## config.mk

```make
export PLATFORM = asap7
export DESIGN_NAME = alu_result_collector
export DESIGN_NICKNAME = d
export VERILOG_FILES = /design/src/rtl/alu_result_collector.sv
export SDC_FILE = /design/constraint.sdc
export NUM_CORES = 1
export LEC_CHECK = 0
export BUFFER_PORTS_ARGS = -buffer_cell BUFx2_ASAP7_75t_R
export CORE_ASPECT_RATIO = 2
export CORE_MARGIN = 1
export CORE_UTILIZATION = 52
export CORNER = TC
export CTS_CLUSTER_SIZE = 8
export DETAILED_ROUTE_END_ITERATION = 16
export GPL_TIMING_DRIVEN = 1
export PLACE_DENSITY = 0.89
export SKIP_CTS_REPAIR_TIMING = 1
export SYNTH_ARGS = -nofsm -noshare
export SYNTH_HDL_FRONTEND = slang
export SYNTH_SLANG_ARGS = --single-unit
```

## constraint.sdc

```tcl
# times in ps, capacitances in fF
create_clock -name Clk -period 270 [get_ports Clk]
set_input_delay 27 -clock Clk [delete_from_list [all_inputs] [get_ports Clk]]
set_output_delay 27 -clock Clk [all_outputs]
set_load 1 [all_outputs]
```

## src/rtl/alu_result_collector.sv

```systemverilog
// rtl/alu_result_collector.sv - priority-tagged show-ahead result FIFO behind the ALU units (optional RESULT_PAR via ALU_COLLECT_PARITY_EN)
module alu_result_collector #(
    parameter int DATA_WIDTH     = 16,
    parameter int FIFO_DEPTH     = 4,
    parameter int DROP_CNT_WIDTH = 8
) (
    input  logic                          Clk,
    input  logic                          RST,
    input  logic [DATA_WIDTH-1:0]         ARITH_OUT,
    input  logic                          ARITH_FLAG,
    input  logic [DATA_WIDTH-1:0]         LOGIC_OUT,
    input  logic                          LOGIC_FLAG,
    input  logic [DATA_WIDTH-1:0]         CMP_OUT,
    input  logic                          CMP_FLAG,
    input  logic [DATA_WIDTH-1:0]         SHIFT_OUT,
    input  logic                          SHIFT_FLAG,
    input  logic                          OUT_READY,
    output logic [DATA_WIDTH-1:0]         RESULT_OUT,
    output logic [1:0]                    RESULT_SRC,
    output logic                          RESULT_VALID,
    output logic [$clog2(FIFO_DEPTH):0]   FIFO_COUNT,
    output logic [DROP_CNT_WIDTH-1:0]     DROP_COUNT,
`ifdef ALU_COLLECT_PARITY_EN
    output logic                          RESULT_PAR,
`endif
    output logic                          MULTI_ERR
);

    localparam int AW = $clog2(FIFO_DEPTH);
    localparam int CW = AW + 1;
`ifdef ALU_COLLECT_PARITY_EN
    localparam int EW = DATA_WIDTH + 3;
`else
    localparam int EW = DATA_WIDTH + 2;
`endif
    localparam logic [CW-1:0]             CNT_FULL  = CW'(FIFO_DEPTH);
    localparam logic [CW-1:0]             CNT_ALMOST = CW'(FIFO_DEPTH - 1);
    localparam logic [CW-1:0]             CNT_ONE   = CW'(1);
    localparam logic [AW-1:0]             PTR_ONE   = AW'(1);
    localparam logic [DROP_CNT_WIDTH-1:0] DROP_ONE  = DROP_CNT_WIDTH'(1);

    typedef enum logic [1:0] {
        S_EMPTY   = 2'd0,
        S_PARTIAL = 2'd1,
        S_FULL    = 2'd2
    } state_t;

    state_t                      state;
    logic [EW-1:0]               mem [FIFO_DEPTH];
    logic [AW-1:0]               wr_ptr;
    logic [AW-1:0]               rd_ptr;
    logic [CW-1:0]               count;
    logic [DROP_CNT_WIDTH-1:0]   drop_cnt;
    logic                        multi_err;

    logic                        wr_req;
    logic                        multi_hit;
    logic [1:0]                  wr_src;
    logic [DATA_WIDTH-1:0]       wr_data;
    logic [EW-1:0]               wr_entry;
    logic                        pop;
    logic                        do_wr;
    logic                        drop;
    logic [EW-1:0]               head;

    // Pick the highest-priority unit result (arith > logic > cmp > shift) and note collisions
    always_comb begin
        wr_src    = 2'b00;
        wr_data   = '0;
        wr_req    = ARITH_FLAG | LOGIC_FLAG | CMP_FLAG | SHIFT_FLAG;
        multi_hit = (32'(ARITH_FLAG) + 32'(LOGIC_FLAG) + 32'(CMP_FLAG) + 32'(SHIFT_FLAG)) > 32'd1;
        if (ARITH_FLAG) begin
            wr_src  = 2'b00;
            wr_data = ARITH_OUT;
        end else if (LOGIC_FLAG) begin
            wr_src  = 2'b01;
            wr_data = LOGIC_OUT;
        end else if (CMP_FLAG) begin
            wr_src  = 2'b10;
            wr_data = CMP_OUT;
        end else if (SHIFT_FLAG) begin
            wr_src  = 2'b11;
            wr_data = SHIFT_OUT;
        end
`ifdef ALU_COLLECT_PARITY_EN
        wr_entry = {^{wr_src, wr_data}, wr_src, wr_data};
`else
        wr_entry = {wr_src, wr_data};
`endif
    end

    // A full FIFO still accepts a write when the head leaves in the same cycle
    assign pop   = RESULT_VALID & OUT_READY;
    assign do_wr = wr_req & ((state != S_FULL) | pop);
    assign drop  = wr_req & (state == S_FULL) & ~pop;

    // Occupancy tracker, pointers, drop counter and sticky collision flag
    always_ff @(posedge Clk or negedge RST) begin
        if (!RST) begin
            state     <= S_EMPTY;
            wr_ptr    <= '0;
            rd_ptr    <= '0;
            count     <= '0;
            drop_cnt  <= '0;
            multi_err <= 1'b0;
        end else begin
            if (do_wr) wr_ptr <= wr_ptr + PTR_ONE;
            if (pop)   rd_ptr <= rd_ptr + PTR_ONE;
            if (do_wr && !pop)      count <= count + CNT_ONE;
            else if (pop && !do_wr) count <= count - CNT_ONE;
            if (drop && drop_cnt != '1) drop_cnt <= drop_cnt + DROP_ONE;
            if (multi_hit) multi_err <= 1'b1;
            case (state)
                S_EMPTY:   if (do_wr) state <= S_PARTIAL;
                S_PARTIAL: begin
                    if (do_wr && !pop && count == CNT_ALMOST)  state <= S_FULL;
                    else if (pop && !do_wr && count == CNT_ONE) state <= S_EMPTY;
                end
                S_FULL:    if (pop && !do_wr) state <= S_PARTIAL;
                default:   state <= S_EMPTY;
            endcase
        end
    end

    // Entry storage is deliberately left out of reset
    always_ff @(posedge Clk) begin
        if (do_wr) mem[wr_ptr] <= wr_entry;
    end

    assign head         = mem[rd_ptr];
    assign RESULT_VALID = (state != S_EMPTY);
    assign RESULT_OUT   = RESULT_VALID ? head[DATA_WIDTH-1:0] : '0;
    assign RESULT_SRC   = RESULT_VALID ? head[DATA_WIDTH+1:DATA_WIDTH] : 2'b00;
`ifdef ALU_COLLECT_PARITY_EN
    assign RESULT_PAR   = RESULT_VALID & head[DATA_WIDTH+2];
`endif
    assign FIFO_COUNT   = count;
    assign DROP_COUNT   = drop_cnt;
    assign MULTI_ERR    = multi_err;

endmodule
```

==> impl_metrics.tcl, run 1 <==
set metrics [dict create \
    worst_setup_path_end_kind "output pin" \
    regArea_um2 27.82 \
    critical_path_required_ps 243 \
    detailed_place.area_um2 84.86 \
    synth_xor_xnor_area_share_pct 1.973 \
    cts_root_buf "BUFx4" \
    cts_sinks 90 \
    route.detailed.drc 0 \
    multiInputGateArea_um2 38.49 \
    maxCapViolCount 0 \
    start_kind "flip-flop" \
    nets 806 \
    syn_to_final_growth_pct 20.90 \
    synthSimpleGateAreaFrac_pct 12.04 \
    ys_warn_count 1 \
    report.power.total_uw 2546 \
    syn_inst 604 \
    pwr-share-clk_pct 11.0 \
    min_period_ps 310.2 \
    pwr-share-comb_pct 55.3 \
    htree_levels 3 \
    ys_ff_latch 90 \
    clk_latency_ps 67 \
    layout_commonest_cell "AO21x1" \
    wl_m4_um 199 \
    row_count 62 \
    ant_nets 0 \
    slew_headroom_pct 71.52 \
    start_util_pct 52.74 \
    wire_per_inst_um 1.816 \
    rrSetupSlack_ps 6 \
    track_usage_pct 9.293 \
    gp_congestion 0.5566 \
    rsz0062_at_grt "yes" \
    hold_viol_final 0 \
    drt_pass1_iterations 4 \
    fin_area_um2 89.33 \
    die_w_um 10.43 \
    die-area_um2 196.7 \
    drive_gt1_share_pct 45.54 \
    dr_total_vias 5722 \
    criticalPathCategory "reg2out" \
    ios 102 \
    drtIter0Drc 142 \
    drt-total-wl_mm 1.569 \
    finalWorstSetupSlack_ps -40.15 \
    dp_hpwl_mm 1.098 \
    ys_seq_area_share_pct 37.65 \
    numCtsBuffers 9 \
    num_antenna_cells 0 \
    hold_path_class "in2reg" \
    path_max_fanout 9 \
    finalClockSkew_ps 4.861 \
    synth.distinct_cells 30 \
    tns_ps -658.9 \
    p_leak_uw 0.07115 \
    portBuffers 101 \
    worst_pin_slew_ps 91.12 \
    fin_hold_ws_ps 8.229 \
    vdd_drop_max_v 0.007275 \
    clk_pin_slew_ps 31 \
    m3_length_um 793 \
    cts_tree "done" \
    seqPwrFrac_pct 33.7 \
    outcome "finished, violations left" \
    critPathArrivalTime_ps 283 \
    internal_power_uw 1678 \
    slew_viol_final 0 \
    switching_share_pct 34.08 \
    synth_comb_area_leader "compound AO/OA/AOI/OAI gates" \
    violations "setup timing" \
    grt_pass1_vias 5291 \
    powerDensity_mw_per_mm2 28500 \
    avgSynthCellArea_um2 0.1223 \
    grt-ovfl-total 0 \
    final_cell_mix "108 x AO21x1, 105 x BUFx2, 100 x OA21x2" \
    fmax_ghz 3.224 \
    vias_per_cell 6.623 \
    core_area_um2 140.1 \
    clk_path_buf_depth 2 \
    fin_crit_sh_pct 114.9 \
    synthAdderAreaFrac_pct 0.1776 \
    die_y_um 18.86 \
    synth_area_um2 73.89 \
    setup_violations 18 \
    grt_max_degree 38 \
    num-fill-cells 679 \
    synth_compound_area_share_pct 37.81 \
    m2_length_um 548 \
    grt_pass1_wl_mm 2.432 \
    switching_power_uw 867.5 \
]
[metrics by stage]
stage | utilization (%) | instances | setup slack, ps
after floorplan | - | 621 | 6.757
after global placement | 60.56 | 833 | 16.13
after detailed placement | 60.56 | 833 | 13.40
after CTS | 62.38 | 849 | -64.46
after global routing | 63.76 | 864 | -47.61
final | 63.76 | 864 | -40.15
[power by group through the flow]
stage	Sequential [µW]	Combinational (µW)	Clock [µW]
floorplan	871	1100	0
global placement	872	1330	0
detailed placement	877	1350	0
CTS	859	1350	280
global route	869	1470	291
finish	859	1410	280
[cells by family after synthesis]
kind of cell / count (synthesis)
simple gates: 96
xor+xnor: 9
compound gates: 275
flops: 90
other cells: 1
fa+ha+maj: 1
buf+inv: 132
[state kept, by name, indices dropped and copies added (netlist names)]
signal,cells
mem,72
DROP_COUNT,8
FIFO_COUNT,3
rd_ptr,2
state,2
wr_ptr,2
MULTI_ERR,1
[metal layers]
layer | vias up | GRT usage (%) | share of wire (%)
M1 | 2293 | - | -
M2 | 3009 | 19.94 | 35
M3 | 386 | 18.90 | 51
M4 | 34 | 4.259 | 13
M5 | 0 | 2.274 | 1.8
M6 | 0 | 0 | 0
M7 | - | 0 | 0
[synthesized netlist by cell type]
| master | number | share of area, % |
|---|---|---|
| OAI21x1 | 4 | 0.63 |
| OR4x1 | 5 | 0.69 |
| OA21x2 | 100 | 14 |
| AND3x1 | 5 | 0.59 |
| OR2x2 | 1 | 0.12 |
| AO22x1 | 17 | 3.0 |
| BUFx4f | 2 | 0.32 |
| XNOR2x2 | 7 | 1.5 |
| NOR2x1 | 8 | 0.95 |
| XOR2x2 | 1 | 0.22 |
| DFFASRHQNx1 | 18 | 9.2 |
| AND4x1 | 6 | 0.83 |
| OA211x2 | 37 | 5.8 |
| OA221x2 | 1 | 0.32 |
| BUFx6f | 8 | 1.6 |
| OR5x1 | 1 | 0.16 |
| AND2x2 | 22 | 2.6 |
| NAND2x1 | 39 | 4.6 |
| MAJx2 | 1 | 0.18 |
| TIEHIx1 | 1 | 0.059 |
| AOI21x1 | 7 | 1.1 |
| XNOR2x1 | 1 | 0.24 |
| OA31x2 | 1 | 0.30 |
| NAND2x2 | 4 | 0.79 |
| BUFx2 | 30 | 3.0 |
| OR3x1 | 4 | 0.47 |
| DFFHQNx1 | 72 | 28 |
| AO21x1 | 108 | 13 |
| INVx1 | 92 | 5.4 |
| NOR3x1 | 1 | 0.22 |
[critical path, stage by stage, from the launching register on]
cell and delay (ps):
DFFASRHQNx1 70, BUFx6f 27, BUFx6f 25, NAND2x1 13
OA211x2 36, OA21x2 24, BUFx2 19
[final timing paths]
kind	end	cells after the start	start
max	RESULT_OUT[3]	6	rd_ptr[0]
max in group asynchronous	wr_ptr[1]	4	RST
min reg2reg	mem[1][17]	1	mem[1][17]
min	mem[1][12]	3	ARITH_OUT[12]
min in group asynchronous	DROP_COUNT[2]	4	RST
max reg2reg	mem[2][8]	6	state[1]
[cell type report]
cell class | instances | area share [%]
multi-input cells | 381 | 43.09
flip-flops and latches | 90 | 31.14
repair buffers | 143 | 13.43
inverters | 92 | 4.554
well taps | 124 | 4.048
clock buffers | 12 | 1.877
clock inverters | 4 | 0.9793
tie cells | 18 | 0.8813
No activity file was read; power rests on OpenSTA's default activity.
==> run 2, diff against run 1 <==
Settings changed: TNS_END_PERCENT set to 30.
==> run 2 against run 1 <==
Net effect:
- the flow still finishes with violations (setup timing)
- global-route usage stayed put
- wire length down 0.96%
- first-iteration DRC count up 33%
- final cell count fell by 0.69%
- register-to-register slack improved by 2 ps
- power shrank 0.34%
- largest cell class unchanged
==> impl_metrics.tcl, run 2 (synthesized netlist as in run 1, its figures left out) <==
set metrics [dict create \
    reg2reg_depth 4 \
    portBuffers 101 \
    cts_sinks 90 \
    rrSetupSlack_ps 8 \
    violations "setup timing" \
    rr_startpoint "state[1]" \
    drive_gt1_share_pct 44.96 \
    track_usage_pct 9.293 \
    outcome "finished, violations left" \
    setup_violations 18 \
    syn_to_final_growth_pct 20.13 \
    min_path_cells 3 \
    ios 102 \
    layout_commonest_cell "AO21x1" \
    die_w_um 10.43 \
    critPathArrivalTime_ps 284 \
    vdd_drop_max_v 0.007269 \
    cts_root_buf "BUFx4" \
    regArea_um2 27.82 \
    grt_pass1_vias 5291 \
    gp_congestion 0.5566 \
    hold_end "mem[2][12]" \
    largest-register "mem" \
    min_period_ps 310.5 \
    grt_max_degree 38 \
    drtIter0Drc 189 \
    clk_latency_ps 67 \
    criticalPathCategory "reg2out" \
    critical_path_required_ps 243 \
    dp_hpwl_mm 1.098 \
    finalClockSkew_ps 5.147 \
    grt_pass1_wl_mm 2.432 \
    row_count 62 \
    start_kind "flip-flop" \
    num-fill-cells 681 \
    switching_power_uw 863.2 \
    dr_total_vias 5661 \
    die-area_um2 196.7 \
    p_leak_uw 0.06993 \
    finalWorstSetupSlack_ps -40.51 \
    slew_headroom_pct 70.53 \
    num_antenna_cells 0 \
    htree_levels 3 \
    nets 800 \
    numCtsBuffers 9 \
    fin_crit_sh_pct 115.0 \
    report.power.total_uw 2537 \
    pwr-share-comb_pct 55.1 \
    multiInputGateArea_um2 38.48 \
    hold_viol_final 0 \
    worst_setup_path_end_kind "output pin" \
    core_area_um2 140.1 \
    pwr-share-clk_pct 11.0 \
    rsz0062_at_grt "yes" \
    grt-ovfl-total 0 \
    cp_cell_sequence "BUFx6f > BUFx6f > NAND2x1 > OA211x2 > OA21x2 > BUFx2" \
    start_util_pct 52.74 \
    switching_share_pct 34.02 \
    clk_path_buf_depth 2 \
    final_cell_mix "108 x AO21x1, 104 x BUFx2, 100 x OA21x2" \
    clk_pin_slew_ps 31 \
    worstHoldStart "ARITH_OUT[12]" \
    path_max_fanout 9 \
    fmax_ghz 3.221 \
    r2r-end "DROP_COUNT[4]" \
    worst_pin_slew_ps 94.30 \
    ant_nets 0 \
    largest_register_ff_count 72 \
    drt_pass1_iterations 4 \
    maxCapViolCount 0 \
    die_y_um 18.86 \
    hold_path_class "in2reg" \
    fin_hold_ws_ps 7.749 \
    critPathMostFrequentCell "BUFx6f" \
    route.detailed.drc 0 \
    seqPwrFrac_pct 33.8 \
    drt-total-wl_mm 1.554 \
    wire_per_inst_um 1.811 \
    crit_buf_inv 3 \
    powerDensity_mw_per_mm2 28580 \
    critPathTopFamily "buffers and inverters" \
    cts_tree "done" \
    internal_power_uw 1674 \
    vias_per_cell 6.598 \
    slew_viol_final 0 \
    cpPeakStageDelay_ps 70 \
    crit_path_top_delay_cell "DFFASRHQNx1" \
]
[run 2: changes by cell type in the layout (fill, tap and decap cells not counted), sizes merged]
cell,delta
BUF,-6
[run 2: routing by layer]
layer | vias to the layer above | GRT usage (%) | wire [µm] | share of wire [%]
M7 | - | 0 | 0 | 0
M6 | 0 | 0 | 0 | 0
M5 | 0 | 2.274 | 29 | 1.9
M4 | 37 | 4.259 | 199 | 13
M3 | 380 | 18.90 | 784 | 50
M2 | 2963 | 19.94 | 540 | 35
M1 | 2281 | - | - | -
[run 2: worst reg2reg max path, stage delays in order, from the launching register on]
cell and delay, ps:
DFFASRHQNx1 82, INVx1 26, AND4x1 62, AND4x1 49
XNOR2x2 28
[run 2: final cells by class]
type / count / share of cell area, %
Inverter: 92 / 4.599
Sequential cell: 90 / 31.34
Clock inverter: 4 / 0.9855
Tap cell: 124 / 4.074
Timing Repair Buffer: 137 / 12.88
Multi-Input combinational cell: 381 / 43.35
Clock buffer: 12 / 1.889
Tie cell: 18 / 0.8870
[run 2: per-stage QoR]
stage | setup TNS [ps] | instances | utilization [%] | instance area [µm²] | setup slack (ps)
floorplan | 0 | 621 | - | 74.64 | 6.757
global placement | 0 | 833 | 60.56 | 84.86 | 16.13
detailed placement | 0 | 833 | 60.56 | 84.86 | 13.40
CTS | -1118 | 849 | 62.38 | 87.41 | -64.46
global route | -807.9 | 858 | 63.35 | 88.76 | -47.61
finish | -665.6 | 858 | 63.35 | 88.76 | -40.51
[run 2: how the worst max path moves through the flow]
stage / startpoint / to / cells past startpoint
global placement: state[0] / mem[3][16] / 5
global route: rd_ptr[0] / RESULT_OUT[0] / 5
CTS: rd_ptr[1] / RESULT_OUT[15] / 4
finish: rd_ptr[0] / RESULT_OUT[3] / 6
detailed placement: state[0] / mem[1][16] / 5
floorplan: state[0] / mem[3][0] / 6
[run 2: power by group through the flow]
stage	logic, µW	clock network [µW]	registers (µW)
after detailed placement	1350	0	877
final	1400	279	859
after global placement	1330	0	872
after floorplan	1100	0	871
after global routing	1460	291	869
after CTS	1350	280	859
==> run 3, diff against run 2 <==
Settings changed: GPL_TIMING_DRIVEN 1 to 0, TNS_END_PERCENT 30 to not set.
==> run 3 against run 2 <==
Net effect:
- the flow still finishes with violations (setup timing)
- register-to-register slack worse by 27 ps
- final cell count increased by 5.1%
- final area increased by 7.2%
- fmax fell by 0.94%
- utilization rose by 4.6 points
==> impl_metrics.tcl, run 3 (synthesized netlist as in run 1, its figures left out) <==
set metrics [dict create \
    track_usage_pct 9.359 \
    layout_commonest_cell "BUFx2" \
    slew_headroom_pct 69.69 \
    violations "setup timing" \
    core_area_um2 140.1 \
    start_util_pct 52.74 \
    wire_per_inst_um 1.952 \
    nets 844 \
    ios 102 \
    die_y_um 18.86 \
    criticalPathCategory "reg2out" \
    rr_startpoint "state[0]" \
    route.detailed.drc 0 \
    gp_congestion 0.5626 \
    cts_sinks 90 \
    grt-ovfl-total 0 \
    hold_viol_final 0 \
    vias_per_cell 6.794 \
    worst_pin_slew_ps 96.99 \
    hold_path_class "in2reg" \
    largest_register_ff_count 72 \
    min_period_ps 313.5 \
    fmax_ghz 3.190 \
    maxCapViolCount 0 \
    reg2reg_depth 7 \
    grt_pass1_wl_mm 2.437 \
    finalClockSkew_ps 5.814 \
    drive_gt1_share_pct 47.81 \
    min_path_cells 3 \
    htree_levels 3 \
    worst_setup_path_end_kind "output pin" \
    numCtsBuffers 9 \
    die_w_um 10.43 \
    dp_hpwl_mm 1.206 \
    vdd_drop_max_v 0.007467 \
    slew_viol_final 0 \
    dr_total_vias 6128 \
    path_max_fanout 10 \
    fin_hold_ws_ps 6.721 \
    detailed_place.area_um2 85.61 \
    grt_pass1_vias 5372 \
    portBuffers 101 \
    critical_path_required_ps 243 \
    setup_violations 87 \
    ant_nets 0 \
    worstHoldStart "ARITH_OUT[13]" \
    cts_tree "done" \
    grt_max_degree 19 \
    start_kind "flip-flop" \
    drtIter0Drc 170 \
    clk_latency_ps 68 \
    p_leak_uw 0.08350 \
    clk_path_buf_depth 2 \
    fin_crit_sh_pct 116.1 \
    report.power.total_uw 2647 \
    crit_start "rd_ptr[0]" \
    cts_root_buf "BUFx4" \
    critPathArrivalTime_ps 286 \
    drt_pass1_iterations 4 \
    row_count 62 \
    final_cell_mix "117 x BUFx2, 108 x AO21x1, 100 x OA21x2" \
    largest-register "mem" \
    num_antenna_cells 0 \
    finalWorstSetupSlack_ps -43.46 \
    outcome "finished, violations left" \
    clk_pin_slew_ps 34 \
    rsz0062_at_grt "yes" \
    powerDensity_mw_per_mm2 27810 \
    syn_to_final_growth_pct 28.83 \
    fin_area_um2 95.19 \
    die-area_um2 196.7 \
    drt-total-wl_mm 1.761 \
]
-- run 3: cell count changes in the layout (fill, tap and decap cells not counted), moves of 2 or more --
cell / change
BUFx3: +9
CKINVDCx8: +2
BUFx2: +13
BUFx10: -2
CKINVDCx5p33: +2
BUFx6f: +10
BUFx12f: +11
CKINVDCx6p67: -2
NAND2x1: +3
BUFx4f: -2
-- run 3: through the flow --
| stage | instances | setup slack, ps | setup TNS (ps) | util [%] |
|---|---|---|---|---|
| 2_1_floorplan | 621 | 6.757 | 0 | - |
| 3_3_place_gp | 846 | -14.14 | -577.3 | 61.10 |
| 3_5_place_dp | 846 | -16.16 | -696.7 | 61.10 |
| 4_1_cts | 862 | -93.87 | -2260 | 63.14 |
| 5_1_grt | 902 | -50.32 | -2070 | 67.94 |
| 6_report | 902 | -43.46 | -1445 | 67.94 |
-- run 3: power by group --
| part | internal [µW] | switching (µW) |
|---|---|---|
| clock network | 115 | 165 |
| logic | 868 | 634 |
| registers | 747 | 117 |
-- run 3: critical path: stages, from the launching register on --
cell and delay [ps]:
DFFASRHQNx1 68, BUFx6f 28, BUFx6f 27, NAND2x1 11
OA211x2 37, OA21x2 25, BUFx2 19
-- run 3: cell type report --
class / instances / area, µm²
multi-input combinational: 384 / 38.80
fill: 609 / 44.92
sequential: 90 / 27.82
clock inverter: 6 / 1.502
clock buffer: 10 / 1.356
tap: 124 / 3.616
tie: 18 / 0.7873
timing repair buffer: 138 / 12.16
inverter: 92 / 4.126
buffer: 40 / 5.030
-- run 3: path summary, 6_finish.rpt --
kind,to,slack [ps]
min in group asynchronous,DROP_COUNT[2],9
worst max-delay path,RESULT_OUT[15],-43
max in group asynchronous,wr_ptr[1],232
worst min register to register,mem[3][17],53
worst max register to register,mem[3][3],-19
worst min-delay path,mem[0][13],7
-- run 3: routing by layer --
layer / wire (µm) / track usage [%]
M7: 0 / 0
M5: 43 / 2.335
M4: 228 / 4.095
M2: 563 / 19.70
M3: 926 / 19.44
M6: 0 / 0
